==> src/rtl/uart_rx.sv <==
// 8N1 UART receiver, LSB first, centre-sampled, with a 2-flop input synchroniser.
module uart_rx #(
  parameter int unsigned CLKS_PER_BIT = 433
) (
  input  logic       clk,
  input  logic       rst_n,
  input  logic       uart_rxd,
  output logic [7:0] data,
  output logic       data_valid,
  output logic       frame_err,
  output logic       busy
);

  localparam int unsigned CW   = (CLKS_PER_BIT > 1) ? $clog2(CLKS_PER_BIT) : 1;
  localparam int unsigned HALF = (CLKS_PER_BIT - 1) / 2;

  localparam logic [CW-1:0] HALF_CNT = CW'(HALF);
  localparam logic [CW-1:0] LAST_CNT = CW'(CLKS_PER_BIT - 1);

  typedef enum logic [2:0] {
    IDLE      = 3'd0,
    START     = 3'd1,
    DATA      = 3'd2,
    STOP      = 3'd3,
    WAIT_HIGH = 3'd4
  } state_t;

  state_t        state, state_d;
  logic [CW-1:0] cnt, cnt_d;
  logic [2:0]    bit_idx, bit_idx_d;
  logic [7:0]    shift_reg, shift_d;
  logic [7:0]    data_d;
  logic          data_valid_d;
  logic          frame_err_d;
  logic          rx_meta, rx_s;

  // Two-flop synchroniser; flops reset to the idle (high) line level.
  always_ff @(posedge clk or negedge rst_n) begin
    if (!rst_n) begin
      rx_meta <= 1'b1;
      rx_s    <= 1'b1;
    end else begin
      rx_meta <= uart_rxd;
      rx_s    <= rx_meta;
    end
  end

  // State, timing counter, shift register and registered outputs.
  always_ff @(posedge clk or negedge rst_n) begin
    if (!rst_n) begin
      state      <= IDLE;
      cnt        <= '0;
      bit_idx    <= '0;
      shift_reg  <= '0;
      data       <= '0;
      data_valid <= 1'b0;
      frame_err  <= 1'b0;
    end else begin
      state      <= state_d;
      cnt        <= cnt_d;
      bit_idx    <= bit_idx_d;
      shift_reg  <= shift_d;
      data       <= data_d;
      data_valid <= data_valid_d;
      frame_err  <= frame_err_d;
    end
  end

  // Next-state logic: counter restarts on every state change and every data bit.
  always_comb begin
    state_d      = state;
    cnt_d        = cnt + CW'(1);
    bit_idx_d    = bit_idx;
    shift_d      = shift_reg;
    data_d       = data;
    data_valid_d = 1'b0;
    frame_err_d  = 1'b0;

    unique case (state)
      IDLE: begin
        cnt_d     = '0;
        bit_idx_d = '0;
        if (!rx_s) begin
          state_d = START;
        end
      end

      START: begin
        // Centre of the start bit: a high line here was only a glitch.
        if (cnt == HALF_CNT) begin
          cnt_d   = '0;
          state_d = rx_s ? IDLE : DATA;
        end
      end

      DATA: begin
        if (cnt == LAST_CNT) begin
          cnt_d            = '0;
          shift_d[bit_idx] = rx_s;
          if (bit_idx == 3'd7) begin
            state_d = STOP;
          end else begin
            bit_idx_d = bit_idx + 3'd1;
          end
        end
      end

      STOP: begin
        // Leaving at the stop-bit centre lets a zero-gap start bit be caught.
        if (cnt == LAST_CNT) begin
          cnt_d = '0;
          if (rx_s) begin
            data_d       = shift_reg;
            data_valid_d = 1'b1;
            state_d      = IDLE;
          end else begin
            frame_err_d = 1'b1;
            state_d     = WAIT_HIGH;
          end
        end
      end

      WAIT_HIGH: begin
        // A held-low (break) line must not be read as a stream of start bits.
        cnt_d = '0;
        if (rx_s) begin
          state_d = IDLE;
        end
      end

      default: begin
        cnt_d   = '0;
        state_d = IDLE;
      end
    endcase
  end

  // Busy decoded directly from state.
  assign busy = (state != IDLE);

endmodule
==> config.mk <==
export PLATFORM = ihp-sg13g2
export DESIGN_NAME = uart_rx
export DESIGN_NICKNAME = d
export VERILOG_FILES = /design/src/rtl/uart_rx.sv
export SDC_FILE = /design/constraint.sdc
export NUM_CORES = 1
export LEC_CHECK = 0
export BUFFER_PORTS_ARGS = -buffer_cell sg13g2_buf_2
export CORE_MARGIN = 22
export CORE_UTILIZATION = 46
export CTS_BUF_LIST = sg13g2_buf_4 sg13g2_buf_8
export DETAILED_ROUTE_END_ITERATION = 16
export HOLD_SLACK_MARGIN = 0.12
export PLACE_DENSITY = 0.69
export SETUP_SLACK_MARGIN = 0.4
export SLEW_MARGIN = 15
export SYNTH_ARGS = -nofsm -noshare
export SYNTH_HDL_FRONTEND = slang
export SYNTH_SLANG_ARGS = --single-unit
==> constraint.sdc <==
create_clock -name clk -period 1.4 [get_ports clk]
set_clock_uncertainty 0.2 [all_clocks]
set_input_delay 0.07 -clock clk [delete_from_list [all_inputs] [get_ports clk]]
set_output_delay 0.07 -clock clk [all_outputs]
set_load 0.005 [all_outputs]
# --- After elaboration in Yosys (flattened, before gate mapping) ---
# Index checks and enable logic that the tools add are counted.
word_totals:
  ff_bits: 35
  out_inout_bits: 11
  input_bits: 3
op_classes:
  n_reduce_logical: 9
  n_mux: 24
  add_sub_neg: 2
  eq_ne: 14
  magnitude_cmp: 2
ops:
  columns: ["cell", "count"]
  rows:
  - ["3-bit two-way mux", 9]
  - ["9-bit two-way mux", 2]
  - ["9-bit one-hot mux with 2 select lines", 1]
  - ["3-bit one-hot mux with 5 select lines", 1]
  - ["2-bit inequality test, second input constant", 7]
  - ["9-bit by 1-bit adder with 9-bit output, second input constant", 1]
  - ["9-bit by 8-bit == test with 1-bit output, second input constant", 1]
  - ["9-bit == test, second input constant", 1]
  - ["8-bit bitwise mux", 1]
  - ["1-bit two-way mux", 7]
  - ["3-bit by 2-bit == test with 1-bit output, second input constant", 2]
  - ["3-bit == test, second input constant", 2]
  - ["3-bit one-hot mux with 2 select lines", 1]
  - ["3-bit AND reduction", 2]
  - ["6-bit AND reduction", 1]
  - ["3-bit by 4-bit less-than comparator with 1-bit output, second input constant", 1]
  - ["3-bit by 1-bit adder with 3-bit output, second input constant", 1]
  - ["1-bit demux with 3-bit select", 1]
  - ["3-bit by 1-bit == test with 1-bit output, second input constant", 1]
  - ["3-bit by 1-bit greater-or-equal comparator with 1-bit output, second input constant", 1]
  - ["3-bit logical NOT", 1]
  - ["3-bit nonzero test", 1]
  - ["2-bit two-way mux", 1]
  - ["2-bit AND reduction", 1]
  - ["other kinds (3)", 3]

# --- Longest topological paths before layout ---
# Gate-level depths: netlist (run 1).
logic_depth:
  depth_word: 5
  ltp_mapped: 6

# --- Least setup slack after synthesis (run 1) ---
# OpenSTA, ideal clock, no wires.
synth_timing:
  path_kind: "register to register"
  from: "reg cnt[0]"
  to: "reg data[0]"
  t_arrival_ps: 1112
  path_buffers: 1
  period_less_slack_ps: 1434
  slack_ps: -34
  path_stages_with_launch: 7
  setup_ps: 122
  cell_sequence: "dfrbpq_1 > or2_1 > nor3_2 > nand3_1 > buf_4 > nor3_2 > mux2_1"
synth_between:
  elab_chain_cells: 2
synth_lines:
  columns: ["element", "line_no", "source"]
  rows:
  - ["start, declared", "29", "logic [CW-1:0] cnt, cnt_d;"]
  - ["start signal, assigned", "60", "cnt <= cnt_d;"]
  - ["9-bit == test", "110", "if (cnt == LAST_CNT) begin"]
  - ["3-bit AND reduction (no line)", null, null]
  - ["end signal, assigned", "63", "data <= data_d;"]
  - ["end, declared", "8", "output logic [7:0] data,"]
# Every way passes these cells.
# A chain may end at the register's enable or synchronous reset.

# --- Final worst setup path (run 1) ---
layout_timing:
  from: "reg cnt[0]"
  to: "reg data[1]"
# The elaborated chain is that of the path after synthesis.

==> PnR_summary.wiki, run 1 <==
{| class="wikitable"
! Metric !! Value
|-
| Top-area cell type share of the netlist area || 0.6046
|-
| Setup repair after global routing missed its margin || yes
|-
| Max FFs per register || 9
|-
| Setup tns final || 0 ns
|-
| Horiz. Die Dim || 122.5 microns
|-
| Clock Sink Count || 35
|-
| Nets in the synthesized netlist || 139
|-
| Crit-path slowest cell || sg13g2_dfrbpq_2
|-
| Die ar. || 15010 sq um
|-
| Wire length of the first global-routing pass || between 7000 and 8000 microns
|-
| Clock-pin slew on the worst setup and hold paths || around 0.040 ns
|-
| Path type of the worst min-delay path || reg -> reg
|-
| Number of global-route vias before repair || 1205
|-
| Final net count || between 200 and 250
|-
| Area of the mapped netlist || 2836 sq um
|-
| Count of input and output buffers || 13
|-
| Number of clock buffers inserted by TritonCTS || 9
|-
| Commonest register cell after synthesis || sg13g2_dfrbpq_1
|-
| WP data required || ~1.3 ns
|-
| Initial Utilization || 0.4794
|-
| Final period util || 0.9597
|-
| Growth of design area from synthesis to finish || 26.10%
|-
| Worst reg-to-reg path cell count || 6
|-
| Critical Path Stages || 6
|-
| Slowest cell delay on critical path || between 0.15 and 0.2 ns
|-
| Num rows || 20
|-
| Routed wire length per instance || 23.73 microns
|-
| Final number of max-transition violations || 0
|-
| Gate Count Post-Synth || between 100 and 150
|-
| Fin cells || 203
|-
| Total via count in the routed design || 1185
|-
| Static Leak || between 150 and 200 nW
|-
| Number of buffer and inverter instances along the worst setup path || 1
|-
| Maximum level of the CTS H-tree || 3
|-
| TritonCTS clock tree || built
|-
| Root buffer cell || sg13g2_buf_4
|-
| I/O pin cnt || 14
|-
| Min Tclk post-route || about 1.3 ns
|-
| Outcome || finished, final reports clean
|-
| Largest net degree at the start of global routing || 9
|-
| Cell area power density || 609.9 nW/um^2
|-
| Number of violations reported at the end of detailed-routing iteration 0 || 73
|-
| Beginning of the worst register-to-register path || cnt[0]
|-
| Worst hold endpoint || shift_reg[0]
|-
| Min-delay src || shift_reg[0]
|-
| DRC Markers || 0
|-
| Final GP Congestion || 0.4921
|-
| Peak ir drop on the vdd network || between 10000 and 15000 uV
|-
| Cell type contributing the most total cell area after synthesis || sg13g2_dfrbpq_1
|-
| DP Wirelength || between 3000 and 4000 microns
|-
| CP Capture Type || flip-flop
|-
| Largest cells by area after synthesis || sg13g2_dfrbpq_1 60%, sg13g2_mux2_1 12%, sg13g2_nor2_1 3.6%, sg13g2_nand2_1 2.6%, sg13g2_nand3_1 2.2%
|-
| Drt pass-1 iters || 4
|-
| Post-route ant nets || 0
|-
| Initial antenna violation count || 0
|-
| Register-to-register setup slack || between 0.05 and 0.06 ns
|-
| Core ar. || roughly 6000 sq um
|-
| Family of cells with the greatest summed delay on the critical path || simple AND/OR/NAND/NOR gates
|-
| Transition time at the pin with the least slew margin || between 0.2 and 0.3 ns
|-
| Vias per inst || between 5 and 6
|-
| Final setup violation count || 0
|-
| Ant. Diodes || 0
|-
| Crit-path cells || or2_1 -> nor3_2 -> nand3_1 -> nor3_2 -> buf_8 -> mux2_1
|-
| FMAX || around 740 MHz
|-
| Category of the critical setup timing path || reg -> reg
|-
| Routed WL || 4817 microns
|-
| Post-route worst setup slack || 0.05637 ns
|-
| Register area share after synthesis || 0.6046
|-
| Worst slew margin relative to its limit || 0.8862
|-
| Crit Reg-Reg Endpoint || data[1]
|-
| Max-fanout violation count || 0
|-
| Maxcap violations || 0
|-
| Congestion Overflow GR || 0
|-
| CP arrival || ~1.3 ns
|-
| Total global-route track usage || 0.04404
|-
| Vertical die dimension || ~120 microns
|-
| Number of hold violations in the final report || 0
|-
| Critical Path Most Common Cell || sg13g2_nor3_2
|-
| Tap cells || 0
|-
| Average footprint of a synthesized cell || 20.85 sq um
|-
| Share of cells above drive strength 1 || 0.2956
|-
| Startpoint type of the worst setup path || flip-flop
|-
| Count of cell types in the netlist || 24
|-
| Syn. warnings || 1
|-
| Latest clock arrival within the worst-skew pair || 0.23 ns
|-
| Pre-CTS worst setup slack || ~0.063 ns
|-
| Maximum count of clock buffers along a single path || 2
|-
| Flip-flop and latch count after synthesis || 35
|-
| Critical-path maximum fanout || 8
|-
| Cell Count Post-Placement || between 150 and 200
|-
| Instance count along the most critical hold path || 1
|}
power by group:
group | switching (mW) | total [mW] | internal (mW)
Combinational | 0.126 | 0.235 | 0.109
Sequential | 0.0375 | 1.46 | 1.42
Clock | 0.240 | 0.490 | 0.250
Yosys cell counts (2+ instances only):
| master | instances |
|---|---|
| sg13g2_a21oi_1 | 2 |
| sg13g2_and2_1 | 3 |
| sg13g2_and3_1 | 3 |
| sg13g2_and4_1 | 2 |
| sg13g2_dfrbpq_1 | 35 |
| sg13g2_inv_1 | 7 |
| sg13g2_mux2_1 | 19 |
| sg13g2_nand2_1 | 10 |
| sg13g2_nand2b_1 | 3 |
| sg13g2_nand3_1 | 7 |
| sg13g2_nand4_1 | 3 |
| sg13g2_nor2_1 | 14 |
| sg13g2_nor2b_1 | 2 |
| sg13g2_nor3_1 | 5 |
| sg13g2_nor3_2 | 2 |
| sg13g2_nor4_1 | 2 |
| sg13g2_o21ai_1 | 3 |
| sg13g2_or2_1 | 2 |
| sg13g2_xnor2_1 | 4 |
| sg13g2_xor2_1 | 4 |
metrics by stage:
step           power (mW)  hold WS [ns]  cell area (sq um)  utilization
2_1_floorplan       1.580      -0.07916               2883            -
3_3_place_gp        1.643      -0.02164               3074       0.5196
3_5_place_dp        1.645      -0.02093               3074       0.5196
4_1_cts             2.166        0.1215               3446       0.5825
5_1_grt             2.260        0.1312               3576       0.6046
6_report            2.181        0.1176               3576       0.6046
kinds of logic after synthesis:
logic type / share of synthesized area
AO/OA/AOI/OAI: 0.02559
buffers and inverters: 0.02111
AND/OR/NAND/NOR: 0.1862
XOR/XNOR: 0.04095
multiplexers: 0.1216
flip-flops: 0.6046
per-layer routing:
metal   track usage  up-vias  routed length (microns)
Metal3      0.06573       40                     1836
Metal1            -      626                        -
Metal2       0.1160      519                     2770
Metal5            0        -                        0
Metal4    0.0009228        0                      210
layout by cell type, fill, tap and decap left out:
cell type | synthesis | routed
sg13g2_and3_2 | 0 | 1
sg13g2_buf_1 | 1 | 27
sg13g2_or2_1 | 2 | 2
sg13g2_nand2_2 | 0 | 6
sg13g2_buf_8 | 0 | 2
sg13g2_inv_2 | 0 | 2
sg13g2_nor3_2 | 2 | 4
sg13g2_nand4_1 | 3 | 3
sg13g2_nor4_2 | 0 | 2
sg13g2_and3_1 | 3 | 2
sg13g2_nand2b_1 | 3 | 3
sg13g2_nor2_1 | 14 | 9
sg13g2_buf_2 | 0 | 20
sg13g2_a221oi_1 | 1 | 1
sg13g2_buf_4 | 1 | 9
sg13g2_and4_2 | 0 | 2
sg13g2_xnor2_1 | 4 | 4
sg13g2_dfrbpq_1 | 35 | 30
sg13g2_dlygate4sd3_1 | 0 | 4
sg13g2_inv_1 | 7 | 12
sg13g2_and2_1 | 3 | 3
sg13g2_o21ai_1 | 3 | 3
sg13g2_dfrbpq_2 | 0 | 5
sg13g2_mux2_1 | 19 | 19
sg13g2_nor2_2 | 0 | 5
sg13g2_a21oi_2 | 0 | 2
sg13g2_xor2_1 | 4 | 4
sg13g2_nor2b_1 | 2 | 2
sg13g2_nand3_1 | 7 | 7
sg13g2_nor3_1 | 5 | 3
sg13g2_a21o_1 | 1 | 1
sg13g2_nand2_1 | 10 | 4
worst max path at each step:
stage | start | to | slack, ns
finish | cnt[0] | data[1] | 0.06
detailed placement | cnt[0] | data[1] | 0.06
global route | cnt[2] | data[1] | 0.006
floorplan | cnt[0] | data[0] | 0.004
CTS | cnt[0] | data[1] | 0.1
global placement | cnt[6] | shift_reg[4] | 0.09
timing repair:
item                                   in CTS  in global routing
gates cloned                                0                  0
hold buffers                                4                  0
setup endpoints to repair                  32                 32
gates resized for setup                    12                 17
endpoints found under the hold margin      29                  0
setup buffers                              15                  8
pin swaps                                   7                 12
layout make-up:
type | count | area, sq um
sequential | 35 | 1724
inverter | 7 | 41.73
clock inverter | 7 | 38.10
clock buffer | 9 | 130.6
timing repair buffer | 53 | 489.9
fill | 305 | 2339
multi-input combinational | 92 | 1152
No activity file was read; power rests on OpenSTA's default activity.
==> inputs of run 2 (changes only) <==
- REMOVE_ABC_BUFFERS: default -> 1
==> run 2 against run 1 <==
Net effect: via count shrank 4.0%; final cell count shrank 0.99%; clock power is 2% lower; critical path depth unchanged; register-to-register slack improved by 0.07 ns; routed wire length shrank 4.9%; largest power group unchanged.
==> PnR_summary.wiki, run 2 (synthesis gave the netlist of run 1 again) <==
{| class="wikitable"
! Metric !! Value
|-
| Fin cells || 201 (-0.99%)
|-
| Vertical die dimension || 122.5 microns (unchanged)
|-
| Latest clock arrival within the worst-skew pair || 0.22 ns (about the same)
|-
| Category of the critical setup timing path || reg -> reg
|-
| Pre-CTS worst setup slack || 0.04480 ns (-0.01846 ns)
|-
| Peak ir drop on the vdd network || 3200 uV (-69%)
|-
| Max-fanout violation count || 0 (unchanged)
|-
| Clock-pin slew on the worst setup and hold paths || 0.04 ns (about the same)
|-
| Min Tclk post-route || 1.277 ns (-0.06709 ns)
|-
| Max FFs per register || 9 (unchanged)
|-
| Final period util || 0.9118 (-0.04792)
|-
| Setup repair after global routing missed its margin || yes
|-
| Post-route worst setup slack || 0.1235 ns (+0.06709 ns)
|-
| Transition time at the pin with the least slew margin || 0.2109 ns (-0.07439 ns)
|-
| TritonCTS clock tree || built
|-
| WP data required || 1.31 ns (about the same)
|-
| Congestion Overflow GR || 0 (unchanged)
|-
| Number of filler instances in the final layout || 296 (-3.0%)
|-
| Largest net degree at the start of global routing || 9 (unchanged)
|-
| Share of cells above drive strength 1 || 0.3383 (+0.04274)
|-
| Growth of design area from synthesis to finish || 27.45%
|-
| Horiz. Die Dim || 122.5 microns (unchanged)
|-
| Worst hold endpoint || data[5]
|-
| Total via count in the routed design || 1138 (-4.0%)
|-
| Register-to-register setup slack || 0.12 ns (+0.07 ns)
|-
| Post-route ant nets || 0 (unchanged)
|-
| DRC Markers || 0 (unchanged)
|-
| FMAX || 783.4 MHz (+5.3%)
|-
| Ant. Diodes || 0 (unchanged)
|-
| DP Wirelength || 3052 microns (-2.1%)
|-
| Drt pass-1 iters || 4 (unchanged)
|-
| Final number of max-transition violations || 0 (unchanged)
|-
| I/O pin cnt || 14 (unchanged)
|-
| Outcome || finished, final reports clean
|-
| Maximum level of the CTS H-tree || 3 (unchanged)
|-
| Finished Core Util || 0.6110 (+0.006442)
|-
| Number of clock buffers inserted by TritonCTS || 9 (unchanged)
|-
| Worst reg-to-reg path cell count || 6 (unchanged)
|-
| Number of hold violations in the final report || 0 (unchanged)
|-
| Number of global-route vias before repair || 1160 (-3.7%)
|-
| Clock Sink Count || 35 (unchanged)
|-
| Initial antenna violation count || 0 (unchanged)
|-
| Static Leak || 166.4 nW (+0.37%)
|-
| Routed wire length per instance || 22.80 microns (-3.9%)
|-
| Setup tns final || 0 ns (unchanged)
|-
| Worst slew margin relative to its limit || 0.9159 (+0.02967)
|-
| Die ar. || 15010 sq um (unchanged)
|-
| Total global-route track usage || 0.04271 (-0.001326)
|-
| Cell area power density || 608.8 nW/um^2 (-0.19%)
|-
| Maximum count of clock buffers along a single path || 2 (unchanged)
|-
| Beginning of the worst register-to-register path || cnt[0]
|-
| Final net count || 201 (unchanged)
|-
| Critical-path maximum fanout || 7 (-1)
|-
| CP arrival || 1.18 ns (-0.07 ns)
|-
| Tap cells || 0 (unchanged)
|-
| Number of violations reported at the end of detailed-routing iteration 0 || 73 (unchanged)
|-
| Cell Count Post-Placement || 161 (+0.63%)
|-
| Vias per inst || 5.662 (-3.0%)
|-
| Startpoint type of the worst setup path || flip-flop
|-
| CP Capture Type || flip-flop
|-
| Crit Reg-Reg Endpoint || shift_reg[4]
|-
| Core ar. || 5915 sq um (unchanged)
|-
| Leading cell type in the layout, fill and taps excluded || sg13g2_dfrbpq_1
|-
| Final GP Congestion || 0.4781 (-2.8%)
|-
| Maxcap violations || 0 (unchanged)
|-
| Path type of the worst min-delay path || reg -> reg
|-
| Root buffer cell || sg13g2_buf_4
|-
| Initial Utilization || 0.4794 (unchanged)
|-
| Final setup violation count || 0 (unchanged)
|-
| Leading cell types in the layout, fill and taps excluded || 25 x sg13g2_dfrbpq_1, 23 x sg13g2_buf_2, 20 x sg13g2_buf_1
|-
| Post-layout total power || 2.200 mW (+0.88%)
|-
| Min-delay src || data[5]
|-
| Wire length of the first global-routing pass || 6991 microns (-5.9%)
|-
| Instance count along the most critical hold path || 1 (unchanged)
|-
| Count of input and output buffers || 13 (unchanged)
|-
| Routed WL || 4583 microns (-4.9%)
|-
| Num rows || 20 (unchanged)
|}
run 2: cell types whose count changed in the layout (fill, tap and decap cells not counted), sizes merged:
cell / change
buf: -2
inv: -2
dlygate4sd2: +1
dlygate4sd3: +1
run 2: layout make-up:
type / instances / area [sq um] / area share
timing repair buffer: 53 / 535.2 / 0.1481
inverter: 7 / 39.92 / 0.01104
clock buffer: 9 / 130.6 / 0.03614
sequential: 35 / 1733 / 0.4794
multi-input combinational: 92 / 1149 / 0.3178
clock inverter: 5 / 27.22 / 0.007530
run 2: worst max path at each step:
stage / start / end / slack [ns] / cells after the start
floorplan: cnt[0] / data[0] / -0.11 / 5
global placement: state[1] / shift_reg[5] / 0.07 / 5
detailed placement: cnt[6] / data[2] / 0.04 / 6
CTS: cnt[2] / shift_reg[4] / 0.12 / 6
global route: cnt[0] / shift_reg[4] / 0.04 / 6
finish: cnt[0] / shift_reg[4] / 0.12 / 6
run 2: where the power goes:
part | switching, mW | total, mW | internal, mW
Combinational | 0.124 | 0.255 | 0.131
Clock | 0.235 | 0.481 | 0.246
Sequential | 0.0443 | 1.46 | 1.42
Total | 0.403 | 2.20 | 1.80
run 2: per-stage QoR:
step	hold slack [ns]	area, sq um
floorplan	-0.07916	2814
global placement	-0.02228	3046
detailed placement	-0.01985	3046
CTS	0.1187	3522
global route	0.1286	3614
finish	0.1164	3614
run 2: timing repair:
action | CTS | global route
hold buffers | 5 | 1
resized for setup | 33 | 12
endpoints found under the setup margin | 32 | 50
setup buffers | 15 | 5
pin swaps | 16 | 10
endpoints found under the hold margin | 12 | 4
gates cloned | 0 | 0
run 2: routing by layer:
metal	GRT usage	vias to the layer above	routed length (microns)
Metal1	-	624	-
Metal2	0.1083	495	2577
Metal3	0.06758	19	1857
Metal4	0	0	148
Metal5	0	-	0
run 2: worst max-delay path, cell delays in order (launching register included):
cell and delay [ns]:
sg13g2_dfrbpq_2 0.19, sg13g2_or2_1 0.12, sg13g2_nor3_2 0.09, sg13g2_buf_2 0.10
sg13g2_and3_2 0.18, sg13g2_nand3_1 0.12, sg13g2_mux2_1 0.16
==> inputs of run 3 (changes only) <==
- ABC_CLOCK_PERIOD_IN_PS: default -> 1400
- GPL_TIMING_DRIVEN: default -> 0
==> run 3 against run 2 <==
Net effect: die area is the same; total power grew 0.89%; core utilization shrank 0.21 points; worst hold slack gained 0.00082 ns; clock power shrank 1%; fmax shrank 6.4%; routed wire length grew 5.8%; design area shrank 0.35%; sequential share of layout area grew 0.12 points; critical path depth grew 1; global-route usage grew 0.22 points; via count grew 4.3%; critical path type unchanged; largest cell class unchanged; highest routed layer unchanged.
==> PnR_summary.wiki, run 3 (synthesis gave the netlist of run 1 again) <==
{| class="wikitable"
! Metric !! Value
|-
| Slowest cell delay on critical path || 0.19 ns (about the same)
|-
| Instance count along the most critical hold path || 1 (unchanged)
|-
| Horiz. Die Dim || 122.5 microns (unchanged)
|-
| Final GP Congestion || 0.4823 (+0.88%)
|-
| Maximum count of clock buffers along a single path || 2 (unchanged)
|-
| Min Tclk post-route || 1.364 ns (+0.08755 ns)
|-
| Fraction of power consumed by combinational cells || 0.132 (+0.016)
|-
| Number of clock buffers inserted by TritonCTS || 9 (unchanged)
|-
| Number of buffer and inverter instances along the worst setup path || 2 (+1)
|-
| Critical-path maximum fanout || 8 (+1)
|-
| Core ar. || 5915 sq um (unchanged)
|-
| Clock-pin slew on the worst setup and hold paths || 0.04 ns (about the same)
|-
| Worst slew margin relative to its limit || 0.9108 (-0.005113)
|-
| Start point of the critical path || cnt[2]
|-
| WP data required || 1.30 ns (about the same)
|-
| Initial antenna violation count || 0 (unchanged)
|-
| Cell area power density || 616.4 nW/um^2 (+1.2%)
|-
| Multi-input combinational cell area || 1134 sq um (-1.3%)
|-
| Routed wire length per instance || 24.11 microns (+5.8%)
|-
| Routed WL || 4847 microns (+5.8%)
|-
| Crit-path slowest cell || sg13g2_dfrbpq_2
|-
| Static Leak || 165.8 nW (-0.41%)
|-
| Startpoint type of the worst setup path || flip-flop
|-
| Max-fanout violation count || 0 (unchanged)
|-
| Worst hold endpoint || state[1]
|-
| Global Route Metal4 Usage || 0 (unchanged)
|-
| Beginning of the worst register-to-register path || cnt[2]
|-
| Number of filler instances in the final layout || 298 (+0.68%)
|-
| Clock network fraction of design power || 0.214 (-0.005)
|-
| Global-route Metal2 utilization || 0.1224 (+0.01415)
|-
| FMAX || 733.1 MHz (-6.4%)
|-
| Worst reg-to-reg path cell count || 7 (+1)
|-
| Crit Reg-Reg Endpoint || data[2]
|-
| Maxcap violations || 0 (unchanged)
|-
| Leading cell type in the layout, fill and taps excluded || sg13g2_dfrbpq_1
|-
| GR peak layer || Metal2
|-
| Post-layout total power || 2.220 mW (+0.89%)
|-
| Seq. cell area || 1731 sq um (-0.10%)
|-
| Final number of max-transition violations || 0 (unchanged)
|-
| Wire length of the first global-routing pass || 7380 microns (+5.6%)
|-
| Drt pass-1 iters || 4 (unchanged)
|-
| Sequential group share of total power || 0.653 (-0.013)
|-
| Maximum level of the CTS H-tree || 3 (unchanged)
|-
| Cell Count Post-Placement || 154 (-4.3%)
|-
| Fin cells || 201 (unchanged)
|-
| DP Wirelength || 3131 microns (+2.6%)
|-
| Peak ir drop on the vdd network || 2272 uV (-29%)
|-
| Largest net degree at the start of global routing || 9 (unchanged)
|-
| Latest clock arrival within the worst-skew pair || 0.22 ns (about the same)
|-
| Outcome || finished, final reports clean
|-
| Count of input and output buffers || 13 (unchanged)
|-
| Total global-route track usage || 0.04490 (+0.002189)
|-
| Growth of design area from synthesis to finish || 27.00%
|-
| Path type of the worst min-delay path || reg -> reg
|-
| Internal power summed over all cells || 1.812 mW (+0.83%)
|-
| Family of cells with the greatest summed delay on the critical path || simple AND/OR/NAND/NOR gates
|-
| Register-to-register setup slack || 0.04 ns (-0.09 ns)
|-
| Tap cells || 0 (unchanged)
|-
| Vias per inst || 5.905 (+4.3%)
|-
| Hold slack || 0.1172 ns (+0.0008170 ns)
|-
| Root buffer cell || sg13g2_buf_4
|-
| Final setup violation count || 0 (unchanged)
|-
| CP Capture Type || flip-flop
|-
| DRC Markers || 0 (unchanged)
|-
| Post-route ant nets || 0 (unchanged)
|-
| Final net count || 201 (unchanged)
|-
| CP arrival || 1.27 ns (+0.09 ns)
|-
| Number of global-route vias before repair || 1157 (-0.26%)
|-
| Final period util || 0.9743 (+0.06253)
|-
| TritonCTS clock tree || built
|-
| Ant. Diodes || 0 (unchanged)
|-
| Initial Utilization || 0.4794 (unchanged)
|-
| Setup repair after global routing missed its margin || yes
|-
| Category of the critical setup timing path || reg -> reg
|-
| Die ar. || 15010 sq um (unchanged)
|-
| Transition time at the pin with the least slew margin || 0.2237 ns (+0.01282 ns)
|-
| I/O pin cnt || 14 (unchanged)
|-
| Crit-path cells || or2_1 -> nor3_2 -> nand3_1 -> buf_4 -> nor3_2 -> buf_8 -> mux2_1
|-
| Leading cell types in the layout, fill and taps excluded || 26 x sg13g2_dfrbpq_1, 25 x sg13g2_buf_1, 19 x sg13g2_mux2_1
|-
| Num rows || 20 (unchanged)
|-
| Net switching power of the design || 0.4077 mW (+1.2%)
|-
| Vertical die dimension || 122.5 microns (unchanged)
|-
| Share of cells above drive strength 1 || 0.3085 (-0.02985)
|-
| Metal3 Usage GRT || 0.06457 (-0.003009)
|-
| Congestion Overflow GR || 0 (unchanged)
|-
| Number of violations reported at the end of detailed-routing iteration 0 || 46 (-37%)
|-
| Switch share || 0.1837 (+0.0004984)
|-
| Min-delay src || state[0]
|-
| Critical Path Most Common Cell || sg13g2_nor3_2
|-
| Max FFs per register || 9 (unchanged)
|-
| Total via count in the routed design || 1187 (+4.3%)
|-
| Setup tns final || 0 ns (unchanged)
|-
| Clock Sink Count || 35 (unchanged)
|-
| Number of hold violations in the final report || 0 (unchanged)
|}
[run 3: changes by cell type in the layout (fill, tap and decap cells not counted), sizes merged]
cell,change
dlygate4sd3,-1
dlygate4sd2,-1
buf,+2
[run 3: worst max path at each step]
stage	cells after the start	to
6_report	7	data[2]
5_1_grt	7	data[7]
4_1_cts	7	data[7]
3_5_place_dp	5	data[2]
3_3_place_gp	5	data[7]
2_1_floorplan	5	data[0]
[run 3: area by class of cell]
| cell class | instances | share of cell area |
|---|---|---|
| Timing Repair Buffer | 53 | 0.1496 |
| Inverter | 7 | 0.01108 |
| Clock inverter | 5 | 0.007557 |
| Sequential cell | 35 | 0.4806 |
| Multi-Input combinational cell | 92 | 0.3149 |
| Clock buffer | 9 | 0.03627 |
[run 3: metrics by stage]
stage / util / worst slack (ns) / instance area [sq um]
2_1_floorplan: - / -0.1079 / 2814
3_3_place_gp: 0.4957 / -0.3490 / 2932
3_5_place_dp: 0.5043 / -0.4410 / 2983
4_1_cts: 0.5871 / 0.08704 / 3473
5_1_grt: 0.6089 / -0.02759 / 3602
6_report: 0.6089 / 0.03592 / 3602
[run 3: metal layers]
metal   wire [microns]  up-vias
Metal1               -      626
Metal2            2861      523
Metal3            1798       38
Metal4             187        0
Metal5               0        -
[run 3: power groups by stage]
stage	combinational, mW	clock (mW)	sequential [mW]
2_1_floorplan	0.109	0	1.46
3_3_place_gp	0.152	0	1.47
3_5_place_dp	0.162	0	1.47
4_1_cts	0.215	0.484	1.45
5_1_grt	0.320	0.535	1.45
6_report	0.294	0.476	1.45
[run 3: repair_timing]
action / in CTS / in global routing
gates resized for setup: 23 / 16
hold buffers: 4 / 0
setup buffers: 21 / 8
pin swaps: 15 / 8
endpoints found under the hold margin: 17 / 0
endpoints found under the setup margin: 32 / 48
